`src/rtl/prog_uart_tx_pkg.sv`:
```
// rtl/prog_uart_tx_pkg.sv - shared types and constants for prog_uart_tx; PROG_UART_TX_PARITY_EN adds the PARITY state
package prog_uart_pkg;

    typedef enum logic [2:0] {
        ST_IDLE,
        ST_START,
        ST_DATA,
`ifdef PROG_UART_TX_PARITY_EN
        ST_PARITY,
`endif
        ST_STOP
    } tx_state_t;

    localparam int CPB_MIN        = 2;
    localparam int FRAME_BITS_8N1 = 10;
    localparam int FRAME_BITS_8E1 = 11;

endpackage

```
`src/rtl/prog_uart_tx_if.sv`:
```
// rtl/prog_uart_tx_if.sv - byte push handshake between a producer and prog_uart_tx
interface prog_uart_tx_if #(
    parameter int DATA_W = 8
);
    logic [DATA_W-1:0] tx_data_i;
    logic              tx_valid_i;
    logic              tx_ready_o;

    modport master (output tx_data_i, output tx_valid_i, input tx_ready_o);
    modport slave  (input tx_data_i, input tx_valid_i, output tx_ready_o);
endinterface

```
`src/rtl/prog_uart_tx_fifo.sv`:
```
// rtl/prog_uart_tx_fifo.sv - synchronous FIFO buffering bytes ahead of the UART shifter
module prog_uart_tx_fifo #(
    parameter int DATA_W = 8,
    parameter int DEPTH  = 4
) (
    input  logic                     clock,
    input  logic                     reset_n,
    input  logic                     push,
    input  logic [DATA_W-1:0]        push_data,
    input  logic                     pop,
    output logic [DATA_W-1:0]        pop_data,
    output logic                     full,
    output logic                     empty,
    output logic [$clog2(DEPTH):0]   count
);

    localparam int AW = $clog2(DEPTH);

    logic [DATA_W-1:0] mem [DEPTH];
    logic [AW-1:0]     wr_ptr;
    logic [AW-1:0]     rd_ptr;
    logic              push_ok;
    logic              pop_ok;

    assign full     = (count == (AW+1)'(DEPTH));
    assign empty    = (count == '0);
    // A full FIFO refuses a push even when a pop frees a slot on the same edge.
    assign push_ok  = push && !full;
    assign pop_ok   = pop && !empty;
    assign pop_data = mem[rd_ptr];

    always_ff @(posedge clock) begin
        if (push_ok) begin
            mem[wr_ptr] <= push_data;
        end
    end

    always_ff @(posedge clock or negedge reset_n) begin
        if (!reset_n) begin
            wr_ptr <= '0;
            rd_ptr <= '0;
            count  <= '0;
        end else begin
            if (push_ok) begin
                wr_ptr <= wr_ptr + 1'b1;
            end
            if (pop_ok) begin
                rd_ptr <= rd_ptr + 1'b1;
            end
            case ({push_ok, pop_ok})
                2'b10:   count <= count + 1'b1;
                2'b01:   count <= count - 1'b1;
                default: count <= count;
            endcase
        end
    end

endmodule

```
`src/rtl/prog_uart_tx.sv`:
```
// rtl/prog_uart_tx.sv - buffered 8N1 UART transmitter; define PROG_UART_TX_PARITY_EN for an even parity bit
module prog_uart_tx
    import prog_uart_pkg::*;
#(
    parameter int DATA_W     = 8,
    parameter int FIFO_DEPTH = 4,
    parameter int CPB_W      = 16
) (
    input  logic                        clock,
    input  logic                        reset_n,
    input  logic [CPB_W-1:0]            clk_per_bit,
    prog_uart_tx_if.slave               bus,
    output logic                        tx_o,
    output logic                        busy_o,
    output logic [$clog2(FIFO_DEPTH):0] fifo_count_o
);

    localparam int BIT_W = $clog2(DATA_W);

    tx_state_t         state_q, state_d;
    logic [CPB_W-1:0]  baud_q, baud_d;
    logic [CPB_W-1:0]  lat_cpb_q, lat_cpb_d;
    logic [BIT_W-1:0]  bit_q, bit_d;
    logic [DATA_W-1:0] shift_q, shift_d;
    logic              tx_q, tx_d;
    logic              load;
    logic              baud_wrap;
    logic              last_bit;
    logic              fifo_full;
    logic              fifo_empty;
    logic [DATA_W-1:0] fifo_head;
`ifdef PROG_UART_TX_PARITY_EN
    logic              parity_q, parity_d;
`endif

    prog_uart_tx_fifo #(
        .DATA_W (DATA_W),
        .DEPTH  (FIFO_DEPTH)
    ) u_fifo (
        .clock     (clock),
        .reset_n   (reset_n),
        .push      (bus.tx_valid_i),
        .push_data (bus.tx_data_i),
        .pop       (load),
        .pop_data  (fifo_head),
        .full      (fifo_full),
        .empty     (fifo_empty),
        .count     (fifo_count_o)
    );

    assign bus.tx_ready_o = !fifo_full;
    assign busy_o         = (state_q != ST_IDLE) || (fifo_count_o != '0);
    assign tx_o           = tx_q;
    assign baud_wrap      = (baud_q == lat_cpb_q - 1'b1);
    assign last_bit       = (bit_q == BIT_W'(DATA_W - 1));

    always_ff @(posedge clock or negedge reset_n) begin
        if (!reset_n) begin
            state_q <= ST_IDLE;
        end else begin
            state_q <= state_d;
        end
    end

    always_comb begin
        state_d = state_q;
        case (state_q)
            ST_IDLE:   if (!fifo_empty) state_d = ST_START;
            ST_START:  if (baud_wrap) state_d = ST_DATA;
`ifdef PROG_UART_TX_PARITY_EN
            ST_DATA:   if (baud_wrap && last_bit) state_d = ST_PARITY;
            ST_PARITY: if (baud_wrap) state_d = ST_STOP;
`else
            ST_DATA:   if (baud_wrap && last_bit) state_d = ST_STOP;
`endif
            ST_STOP:   if (baud_wrap) state_d = fifo_empty ? ST_IDLE : ST_START;
            default:   state_d = ST_IDLE;
        endcase
    end

    always_comb begin
        load      = 1'b0;
        tx_d      = tx_q;
        shift_d   = shift_q;
        bit_d     = bit_q;
        lat_cpb_d = lat_cpb_q;
        baud_d    = (state_q == ST_IDLE || baud_wrap) ? '0 : baud_q + 1'b1;
`ifdef PROG_UART_TX_PARITY_EN
        parity_d  = parity_q;
`endif
        if (state_q == ST_IDLE) begin
            load = !fifo_empty;
        end else if (baud_wrap) begin
            case (state_q)
                ST_START: tx_d = shift_q[0];
                ST_DATA: begin
                    if (last_bit) begin
                        bit_d = '0;
`ifdef PROG_UART_TX_PARITY_EN
                        tx_d  = parity_q;
`else
                        tx_d  = 1'b1;
`endif
                    end else begin
                        bit_d   = bit_q + 1'b1;
                        shift_d = shift_q >> 1;
                        tx_d    = shift_q[1];
                    end
                end
                ST_STOP: begin
                    load = !fifo_empty;
                    tx_d = 1'b1;
                end
                default: tx_d = 1'b1;
            endcase
        end
        // Popping the next byte overrides everything: start bit goes out on this edge.
        if (load) begin
            tx_d      = 1'b0;
            shift_d   = fifo_head;
            bit_d     = '0;
            baud_d    = '0;
            lat_cpb_d = (clk_per_bit < CPB_W'(CPB_MIN)) ? CPB_W'(CPB_MIN) : clk_per_bit;
`ifdef PROG_UART_TX_PARITY_EN
            parity_d  = ^fifo_head;
`endif
        end
    end

    always_ff @(posedge clock or negedge reset_n) begin
        if (!reset_n) begin
            baud_q    <= '0;
            lat_cpb_q <= CPB_W'(CPB_MIN);
            bit_q     <= '0;
            shift_q   <= '0;
            tx_q      <= 1'b1;
`ifdef PROG_UART_TX_PARITY_EN
            parity_q  <= 1'b0;
`endif
        end else begin
            baud_q    <= baud_d;
            lat_cpb_q <= lat_cpb_d;
            bit_q     <= bit_d;
            shift_q   <= shift_d;
            tx_q      <= tx_d;
`ifdef PROG_UART_TX_PARITY_EN
            parity_q  <= parity_d;
`endif
        end
    end

endmodule

```
`src/flat_wrapper.sv`:
```
// flat-port wrapper written by rule: the top's interface ports become plain ports
module prog_uart_tx_flat import prog_uart_pkg::*;
#(
    parameter int DATA_W     = 8,
    parameter int FIFO_DEPTH = 4,
    parameter int CPB_W      = 16
)
  (clock, reset_n, clk_per_bit, tx_o, busy_o, fifo_count_o, bus_tx_data_i, bus_tx_valid_i, bus_tx_ready_o);
  prog_uart_tx_if #(.DATA_W(DATA_W)) bus_i ();
  input  logic clock;
  input  logic reset_n;
  input  logic [CPB_W-1:0] clk_per_bit;
  output logic tx_o;
  output logic busy_o;
  output logic [$clog2(FIFO_DEPTH):0] fifo_count_o;
  input wire logic [$bits(bus_i.tx_data_i)-1:0] bus_tx_data_i;
  input wire logic [$bits(bus_i.tx_valid_i)-1:0] bus_tx_valid_i;
  output wire logic [$bits(bus_i.tx_ready_o)-1:0] bus_tx_ready_o;
  assign bus_i.tx_data_i = bus_tx_data_i;
  assign bus_i.tx_valid_i = bus_tx_valid_i;
  assign bus_tx_ready_o = bus_i.tx_ready_o;
  prog_uart_tx #(.DATA_W(DATA_W), .FIFO_DEPTH(FIFO_DEPTH), .CPB_W(CPB_W)) u_core (.clock(clock), .reset_n(reset_n), .clk_per_bit(clk_per_bit), .bus(bus_i), .tx_o(tx_o), .busy_o(busy_o), .fifo_count_o(fifo_count_o));
endmodule
```
`config.mk`:
```
export PLATFORM = ihp-sg13g2
export DESIGN_NAME = prog_uart_tx_flat
export DESIGN_NICKNAME = d
export VERILOG_FILES = /design/src/rtl/prog_uart_tx_pkg.sv /design/src/rtl/prog_uart_tx_if.sv /design/src/rtl/prog_uart_tx_fifo.sv /design/src/rtl/prog_uart_tx.sv /design/src/flat_wrapper.sv
export SDC_FILE = /design/constraint.sdc
export NUM_CORES = 1
export LEC_CHECK = 0
export BUFFER_PORTS_ARGS = -buffer_cell sg13g2_buf_4
export CORE_MARGIN = 25
export CORE_UTILIZATION = 53
export CTS_BUF_LIST = sg13g2_buf_16
export DETAILED_ROUTE_END_ITERATION = 7
export PLACE_DENSITY = 0.76
export SLEW_MARGIN = 30
export SYNTH_ARGS = -nofsm -noshare
export SYNTH_HDL_FRONTEND = slang
export SYNTH_SLANG_ARGS = --single-unit
```
`constraint.sdc`:
```
create_clock -name clock -period 1.6 [get_ports clock]
set_input_delay 0.4 -clock clock [delete_from_list [all_inputs] [get_ports clock]]
set_output_delay 0.4 -clock clock [all_outputs]
set_load 0.05 [all_outputs]
```
==> results of run 1 <==
-- cells in the final DEF (no fill, tap or decap), drive strengths merged, types with 3 or more instances in the layout --
master,synthesis,layout
and4,4,4
xnor2,19,19
nand2b,7,7
or3,4,4
and2,4,4
o21ai,16,16
nor2,34,34
buf,33,145
nor4,9,9
a221oi,8,8
nor2b,8,8
dfrbpq,85,85
xor2,16,16
nand3,28,28
a22oi,10,10
nand4,9,9
nor3,11,11
mux2,63,63
nand2,32,32
a21oi,16,16
inv,20,31
and3,4,4
tiehi,1,32
nand3b,3,3
mux4,8,8
-- metrics by stage --
stage / setup WS (ns) / instances / cell area (µm²) / util (%)
floorplan: -0.00541 / 488 / 8950 / -
global placement: -0.188 / 568 / 9700 / 61.1
CTS: -0.0851 / 605 / 10700 / 67.7
detailed placement: -0.184 / 568 / 9700 / 61.1
finish: -0.142 / 611 / 10900 / 68.5
global route: -0.213 / 611 / 10900 / 68.5
-- flip-flops by register name, indices dropped and copies added, names as in the netlist --
name                  flops
u_core.baud_q            16
u_core.tx_o               1
u_core.bit_q              3
u_core.u_fifo.count       3
u_core.u_fifo.wr_ptr      2
u_core.state_q            2
u_core.lat_cpb_q         16
u_core.shift_q            8
u_core.u_fifo.mem        32
u_core.u_fifo.rd_ptr      2
-- layer usage --
layer | up-vias | GRT usage (%)
Metal1 | 1955 | -
Metal5 | - | 0
Metal2 | 1763 | 18.9
Metal4 | 0 | 0.0288
Metal3 | 126 | 10.7
-- final cells by class --
cell class | instances | area share (%)
inverters | 20 | 1.05
repair buffers | 128 | 13.2
clock inverters | 11 | 0.551
multi-input cells | 318 | 37.5
tie cells | 32 | 2.14
clock buffers | 17 | 7.10
flip-flops and latches | 85 | 38.4
-- power breakdown --
group,internal (mW),switching [mW]
combinational,0.984,0.789
clock,1.55,0.681
sequential,3.79,0.336
-- critical path: cells and delay by family (launching register included) --
| kind | cells | cell delay (ns) |
|---|---|---|
| compound gates | 2 | 0.28 |
| buf+inv | 4 | 0.42 |
| flops | 1 | 0.19 |
| simple gates | 6 | 0.73 |
-- cell families after synthesis --
group / after synthesis
and+or+nand+nor: 160
DFF: 85
muxes: 71
buffers and inverters: 53
AOI/OAI and AO/OA: 52
xor gates and xnor gates: 35
other: 1
-- worst max path at each step --
| stage | from | endpoint | slack, ns |
|---|---|---|---|
| after floorplan | u_core.lat_cpb_q[8] | u_core.shift_q[7] | -0.005 |
| after global placement | u_core.lat_cpb_q[1] | u_core.baud_q[2] | -0.19 |
| after detailed placement | u_core.lat_cpb_q[1] | u_core.u_fifo.count[1] | -0.18 |
| after CTS | u_core.lat_cpb_q[11] | u_core.u_fifo.count[1] | -0.09 |
| after global routing | u_core.lat_cpb_q[11] | u_core.lat_cpb_q[12] | -0.21 |
| final | u_core.lat_cpb_q[0] | u_core.u_fifo.count[1] | -0.14 |
-- timing repair --
item,4_1_cts,5_1_grt
gates resized for setup,25,13
setup buffers,9,6
pin swaps,18,10
setup endpoints to repair,50,52
==> flow_metrics.py, run 1 <==
metrics = {
    "outcome": {
        "status": "complete, but fails checks",
        "violations": "max-fanout violations, negative setup slack",
    },
    "clocking": {
        "cts-root-buf": "buf_16",
        "cts.sinks": 85,
        "clock_path_buffers": 2,
        "clk-insertion-delay-late_ns": 0.22,
        "htreeDepth": 4,
        "hold_buffers": 0,
        "cts_tree": "built",
        "cts_buffers": 17,
        "clk_pin_slew_ns": 0.02,
    },
    "placement": {
        "io_buffers": 32,
        "dp_hpwl_mm": 11.8,
        "gp_congestion": 0.490,
    },
    "sta": {
        "slew_headroom_pct": 78.9,
        "report.final.slew_viol_count": 0,
        "fin_worst_skew_ns": 0.0102,
        "worst_pin_slew_ns": 0.530,
        "final.period_utilization_pct": 109,
        "hold_viol_final": 0,
        "worst_slack_ns": -0.142,
        "finalSetupViolCount": 48,
        "drv_fanout": 1,
        "grt_setup_unrepaired": "yes",
        "holdWs_ns": 0.289,
        "max_clock_freq_ghz": 0.574,
        "fin_setup_tns_ns": -3.63,
        "min_period_ns": 1.74,
    },
    "worst_setup_path": {
        "cp-start-kind": "flop",
        "crit_path_top_delay_cell": "and4_1",
        "cp.required_ns": 1.69,
        "reg2reg_slack_ns": -0.14,
        "cp-end-kind": "flop",
        "path_class": "flop to flop",
        "rr_startpoint": "u_core.lat_cpb_q[0]",
        "ff2ff_path_depth": 12,
        "crit-reg2reg-capture": "u_core.u_fifo.count[1]",
        "crit_arrival_ns": 1.84,
        "cp_cell_sequence": "buf_1 > nor2b_2 > nand4_1 > buf_2 > or3_1 > o21ai_1 > buf_2 > buf_8 > nand3_1 > o21ai_1 > and4_1 > nor4_2",
        "slowest_delay_ns": 0.22,
        "critPathMaxFanout": 6,
    },
    "pwr": {
        "vdd_drop_max_v": 0.00758,
        "power_mw": 8.14,
        "power.leakage_nw": 401,
        "power_density_mw_per_mm2": 749,
    },
    "logic_synthesis": {
        "synthSimpleGateAreaFrac_pct": 17.0,
        "yosys.area.top_type": "dfrbpq_1",
        "synth_commonest_cells": "85 x dfrbpq_1, 56 x mux2_1, 33 x nor2_1",
        "synth.yosys.seq_area_share_pct": 47.9,
        "synth-compound-area-share_pct": 6.34,
        "ys_types": 41,
        "syn_area_per_cell_um2": 19.0,
        "syn_area_mm2": 0.00869,
        "yosysTopAreaCellShare_pct": 47.9,
        "muxShareOfSynthArea_pct": 16.8,
        "syn_inst": 457,
        "ys_ff_latch": 85,
        "synth_comb_area_leader": "simple AND/OR/NAND/NOR gates",
        "ys.flop_type": "dfrbpq_1",
        "synth_warnings": 1,
        "synth_area_leaders": "dfrbpq_1 48%, mux2_1 12%, mux4_1 3.5%",
        "synth-xor-area-share_pct": 5.85,
        "synth.most_common_cell": "dfrbpq_1",
    },
    "final_layout": {
        "fillers": 700,
        "layout.nets": 629,
        "seq_area_mm2": 0.00417,
        "antenna_cells": 0,
        "area_growth_pct": 25.0,
        "layout-drive-gt1-share_pct": 18.7,
        "multiInputGateArea_mm2": 0.00408,
    },
    "routing": {
        "drtAntennaViolNets": 0,
        "drcViolationCount": 0,
        "via_per_inst": 6.29,
        "first_pass_iters": 5,
        "drt-total-wl_mm": 15.8,
        "wl_per_cell_um": 25.9,
        "vias": 3844,
        "routed-wl-metal4_um": 640,
        "wl_metal2_mm": 8.47,
        "routed-wl-metal3_mm": 6.70,
        "dr.max_layer_used": "Metal4",
        "first_iter_violations": 307,
    },
    "global_routing": {
        "antenna_found_initial": 0,
        "grt_use_total_pct": 7.15,
        "grt_max_degree": 17,
        "grt-ovfl-total": 0,
        "grt_pass1_wl_mm": 25.5,
        "grt_pass1_vias": 3864,
    },
    "worst_hold_path": {
        "hold_start": "u_core.tx_o",
        "hold_path_class": "flop to flop",
        "hold_depth": 2,
        "hold_end": "u_core.tx_o",
    },
    "floorplanning": {
        "die_area_mm2": 0.0317,
        "initial_core_util_pct": 54.8,
        "nWellTaps": 0,
        "ios": 33,
        "die_y_um": 178,
        "dieWidth_um": 178,
        "core_area_mm2": 0.0159,
        "rows": 33,
    },
    "job": {
        "drv_cap": 0,
    },
}
(Power assumes the default switching activity.)
==> run 2, diff against run 1 <==
- RECOVER_POWER: not set -> 100
- REMOVE_ABC_BUFFERS: not set -> 1
==> flow_metrics.py, run 2 (same netlist as run 1, synthesis figures left out) <==
metrics = {
    "outcome": {
        "status": "complete, but fails checks",
        "violations": "max-fanout violations, negative setup slack",
    },
    "final_layout": {
        "multiInputGateArea_mm2": 0.00406,
        "regMostFlops": "u_core.u_fifo.mem",
        "largest_reg_flops": 32,
        "antenna_cells": 0,
        "layout.nets": 628,
        "top_regs": "u_core.u_fifo.mem: 32 flops, u_core.baud_q: 16 flops, u_core.lat_cpb_q: 16 flops",
        "final_cell_mix": "79 x buf_1, 79 x dfrbpq_1, 56 x mux2_1",
        "fillers": 698,
        "layout-drive-gt1-share_pct": 16.4,
        "area_growth_pct": 22.7,
        "post-route-util_pct": 67.2,
        "seq_area_mm2": 0.00417,
    },
    "floorplanning": {
        "nWellTaps": 0,
        "rows": 33,
        "initial_core_util_pct": 54.8,
        "core_area_mm2": 0.0159,
        "die_y_um": 178,
        "dieWidth_um": 178,
        "ios": 33,
        "die_area_mm2": 0.0317,
    },
    "worst_setup_path": {
        "cp-start-kind": "flop",
        "cp.required_ns": 1.67,
        "critPathTopFamily": "simple AND/OR/NAND/NOR gates",
        "critPathMaxFanout": 5,
        "crit_path_top_delay_cell": "dfrbpq_2",
        "cp-end-kind": "flop",
        "cp_cell_sequence": "nor2b_2 > nand4_1 > buf_1 > or3_1 > o21ai_1 > buf_2 > buf_2 > nand4_1 > or2_1 > and4_1 > nor4_2",
        "reg2reg_slack_ns": -0.13,
        "slowest_delay_ns": 0.20,
        "critical_path_buf_inv_count": 3,
        "path_class": "flop to flop",
        "crit_arrival_ns": 1.80,
    },
    "global_routing": {
        "antenna_found_initial": 0,
        "grt_max_degree": 17,
        "grt_use_metal4_pct": 0,
        "grt_pass1_vias": 3955,
        "grt-ovfl-total": 0,
        "grt.metal3_usage_pct": 10.6,
        "grt_use_total_pct": 6.98,
        "grt_pass1_wl_mm": 25.2,
        "grt_busiest_layer": "Metal2",
        "grtUsagemetal2_pct": 18.2,
    },
    "sta": {
        "min_period_ns": 1.73,
        "worst_slack_ns": -0.133,
        "final.period_utilization_pct": 108,
        "worst_pin_slew_ns": 0.546,
        "finalSetupViolCount": 48,
        "fin_worst_skew_ns": 0.0113,
        "max_clock_freq_ghz": 0.577,
        "hold_viol_final": 0,
        "drv_fanout": 1,
        "report.final.slew_viol_count": 0,
        "slew_headroom_pct": 78.2,
        "grt_setup_unrepaired": "yes",
    },
    "pwr": {
        "power.leakage_nw": 414,
        "power_density_mw_per_mm2": 758,
        "vdd_drop_max_v": 0.00662,
    },
    "worst_hold_path": {
        "hold_path_class": "flop to flop",
    },
    "placement": {
        "dp_hpwl_mm": 11.5,
        "pre_cts_ws_ns": -0.122,
        "io_buffers": 32,
        "gp_congestion": 0.488,
    },
    "routing": {
        "first_iter_violations": 210,
        "wl_per_cell_um": 25.5,
        "drtAntennaViolNets": 0,
        "vias": 3783,
        "via_per_inst": 6.20,
        "drt-total-wl_mm": 15.5,
        "drcViolationCount": 0,
        "first_pass_iters": 4,
    },
    "clocking": {
        "clk_pin_slew_ns": 0.03,
        "cts_tree": "built",
        "hold_buffers": 0,
        "clock_path_buffers": 2,
        "cts.sinks": 85,
        "cts-root-buf": "buf_16",
        "clk-insertion-delay-late_ns": 0.22,
        "htreeDepth": 4,
        "cts_buffers": 17,
    },
    "job": {
        "drv_cap": 0,
    },
}
## run 2: path summary, 6_finish.rpt
kind,startpoint,depth (start not counted),to
worst max-delay path,u_core.lat_cpb_q[1],11,u_core.u_fifo.count[1]
worst min-delay path,u_core.u_fifo.rd_ptr[1],1,u_core.u_fifo.rd_ptr[1]
worst max register to register,u_core.lat_cpb_q[1],11,u_core.u_fifo.count[1]
worst min register to register,u_core.u_fifo.rd_ptr[1],1,u_core.u_fifo.rd_ptr[1]
max in group asynchronous,reset_n,3,u_core.baud_q[3]
min in group asynchronous,reset_n,1,u_core.lat_cpb_q[15]
## run 2: layout make-up
cell class / instances / share of cell area [%]
sequential: 85 / 39.2
inverter: 20 / 1.07
tie: 32 / 2.18
timing repair buffer: 127 / 11.7
clock inverter: 11 / 0.562
multi-input combinational: 318 / 38.1
clock buffer: 17 / 7.23
## run 2: per-stage QoR
step / hold WS [ns] / power [mW] / setup TNS (ns) / instance area, µm² / cells
5_1_grt: 0.317 / 8.43 / -11.18 / 10700 / 610
3_5_place_dp: 0.274 / 5.84 / -3.04 / 9720 / 578
3_3_place_gp: 0.273 / 5.76 / -3.36 / 9720 / 578
2_1_floorplan: 0.274 / 5.29 / -24.68 / 8510 / 455
4_1_cts: 0.290 / 8.13 / -3.10 / 10600 / 608
6_report: 0.293 / 8.08 / -3.43 / 10700 / 610
## run 2: metal layers
metal,routed length [µm],share of wire [%]
Metal5,0,0
Metal3,6580,42
Metal4,465,3.0
Metal2,8500,55
## run 2: power by group
part           total, mW  switching (mW)  internal, mW
logic               1.73           0.794         0.941
registers           4.10           0.308          3.79
clock network       2.24           0.687          1.55
total               8.08            1.79          6.29
## run 2: timing repair
item | CTS | global route
setup buffers | 2 | 3
pin swaps | 16 | 18
gates resized for setup | 18 | 12
setup endpoints to repair | 50 | 51
==> run 3, diff against run 2 <==
- ABC_CLOCK_PERIOD_IN_PS: not set -> 1600
- CELL_PAD_IN_SITES_DETAIL_PLACEMENT: not set -> 1
- CELL_PAD_IN_SITES_GLOBAL_PLACEMENT: not set -> 1
- CORE_UTILIZATION: 53 -> 45
- PLACE_DENSITY: 0.76 -> not set
- PLACE_DENSITY_LB_ADDON: not set -> 0.1
==> flow_metrics.py, run 3 (same netlist as run 1, synthesis figures left out) <==
metrics = {
    "sta": {
        "max_clock_freq_ghz": 0.587,
        "slew_headroom_pct": 77.7,
        "min_period_ns": 1.70,
        "fin_worst_skew_ns": 0.00297,
        "grt_setup_unrepaired": "yes",
        "final.period_utilization_pct": 106,
        "worst_slack_ns": -0.103,
        "finalSetupViolCount": 39,
        "drv_fanout": 1,
        "fin_setup_tns_ns": -2.37,
        "report.final.slew_viol_count": 0,
        "worst_pin_slew_ns": 0.558,
        "hold_viol_final": 0,
    },
    "global_routing": {
        "grt_max_degree": 17,
        "grt-ovfl-total": 0,
        "grt_pass1_vias": 4091,
        "grt_pass1_wl_mm": 27.5,
        "antenna_found_initial": 0,
        "grt_use_total_pct": 6.59,
    },
    "final_layout": {
        "seq_area_mm2": 0.00418,
        "largest_reg_flops": 32,
        "antenna_cells": 0,
        "fillers": 1199,
        "final_common_cell": "buf_1",
        "layout-drive-gt1-share_pct": 16.4,
        "layout.nets": 633,
        "top_regs": "u_core.u_fifo.mem: 32 flops, u_core.baud_q: 16 flops, u_core.lat_cpb_q: 16 flops",
        "multiInputGateArea_mm2": 0.00406,
        "area_growth_pct": 23.9,
        "regMostFlops": "u_core.u_fifo.mem",
        "final_cell_mix": "87 x buf_1, 76 x dfrbpq_1, 56 x mux2_1",
        "final_cell_count_no_fill": 615,
    },
    "routing": {
        "routed-wl-metal3_mm": 7.40,
        "via_per_inst": 6.06,
        "first_iter_violations": 171,
        "vias": 3728,
        "wl_metal2_mm": 9.44,
        "drtAntennaViolNets": 0,
        "drcViolationCount": 0,
        "routed-wl-metal4_um": 87,
        "drt-total-wl_mm": 16.9,
        "first_pass_iters": 4,
        "wl_per_cell_um": 27.5,
    },
    "pwr": {
        "power.leakage_nw": 518,
        "cell_internal_pwr_mw": 6.30,
        "vdd_drop_max_v": 0.00859,
        "power_mw": 8.13,
        "p_sw_mw": 1.82,
        "pwr-share-clk_pct": 27.7,
        "power_density_mw_per_mm2": 755,
        "power_frac_comb_pct": 21.4,
        "swShare_pct": 22.4,
        "pwr-share-seq_pct": 50.8,
    },
    "outcome": {
        "violations": "max-fanout violations, negative setup slack",
        "status": "complete, but fails checks",
    },
    "worst_setup_path": {
        "cp-end-kind": "flop",
        "cp-start-kind": "flop",
        "critPathMaxFanout": 7,
        "cp.required_ns": 1.68,
        "crit_arrival_ns": 1.78,
        "path_class": "flop to flop",
    },
    "job": {
        "drv_cap": 0,
    },
    "floorplanning": {
        "dieWidth_um": 189,
        "initial_core_util_pct": 46.2,
        "core_area_mm2": 0.0188,
        "rows": 36,
        "nWellTaps": 0,
        "die_area_mm2": 0.0357,
        "die_y_um": 189,
        "ios": 33,
    },
    "clocking": {
        "hold_buffers": 0,
        "cts-root-buf": "buf_16",
        "cts_buffers": 17,
        "clk-insertion-delay-late_ns": 0.21,
        "cts.sinks": 85,
        "clock_path_buffers": 2,
        "htreeDepth": 4,
        "clk_pin_slew_ns": 0.02,
        "cts_tree": "built",
    },
    "placement": {
        "gp_congestion": 0.498,
        "dp_hpwl_mm": 12.7,
        "dp_cells": 574,
        "io_buffers": 32,
    },
    "worst_hold_path": {
        "hold_path_class": "flop to flop",
    },
}
-- run 3: power groups by stage --
stage	sequential, mW	combinational [mW]	clock [mW]
2_1_floorplan	4.13	1.16	0
3_3_place_gp	4.12	1.69	0
3_5_place_dp	4.15	1.74	0
4_1_cts	4.14	1.76	2.29
5_1_grt	4.20	1.93	2.36
6_report	4.13	1.74	2.25
-- run 3: through the flow --
| step | utilization (%) | instance area, µm² | hold WS [ns] | setup slack, ns |
|---|---|---|---|---|
| 6_report | 57.2 | 10800 | 0.293 | -0.103 |
| 5_1_grt | 57.2 | 10800 | 0.313 | -0.183 |
| 4_1_cts | 56.5 | 10600 | 0.296 | -0.107 |
| 3_5_place_dp | 51.6 | 9710 | 0.289 | -0.219 |
| 3_3_place_gp | 51.6 | 9710 | 0.284 | -0.128 |
| 2_1_floorplan | - | 8510 | 0.274 | -0.743 |
-- run 3: layout make-up --
cell class / count / area share [%]
multi-input cells: 318 / 37.8
clock inverters: 11 / 0.556
tie cells: 32 / 2.16
inverters: 20 / 1.06
repair buffers: 132 / 12.5
flip-flops and latches: 85 / 38.8
clock buffers: 17 / 7.16
-- run 3: path summary, 6_finish.rpt --
check | start | endpoint | slack [ns] | cells past startpoint
setup / recovery | u_core.lat_cpb_q[6] | u_core.shift_q[3] | -0.10 | 11
hold / removal | u_core.tx_o | u_core.tx_o | 0.29 | 2
setup reg to reg | u_core.lat_cpb_q[6] | u_core.shift_q[3] | -0.10 | 11
hold reg to reg | u_core.tx_o | u_core.tx_o | 0.29 | 2
max in group asynchronous | reset_n | u_core.bit_q[0] | 0.51 | 3
min in group asynchronous | reset_n | u_core.lat_cpb_q[1] | 0.56 | 1
-- run 3: critical path: stages, from the launching register on --
cell and delay (ns):
dfrbpq_2 0.20, buf_2 0.09, xor2_1 0.11, or3_2 0.17
mux2_1 0.12, a22oi_1 0.09, nand4_1 0.12, buf_4 0.11
or4_1 0.20, buf_4 0.11, a221oi_1 0.14, a22oi_1 0.08
-- run 3: repair_timing --
item | in CTS | in global routing
pin swaps | 14 | 20
setup buffers | 4 | 10
setup endpoints to repair | 50 | 51
resized for setup | 12 | 25
-- run 3: layer usage --
layer	vias to the layer above	global-route usage, %	share of wire [%]
Metal4	0	0	0.51
Metal2	1731	16.5	56
Metal3	32	10.5	44
Metal5	-	0	0
Metal1	1965	-	-
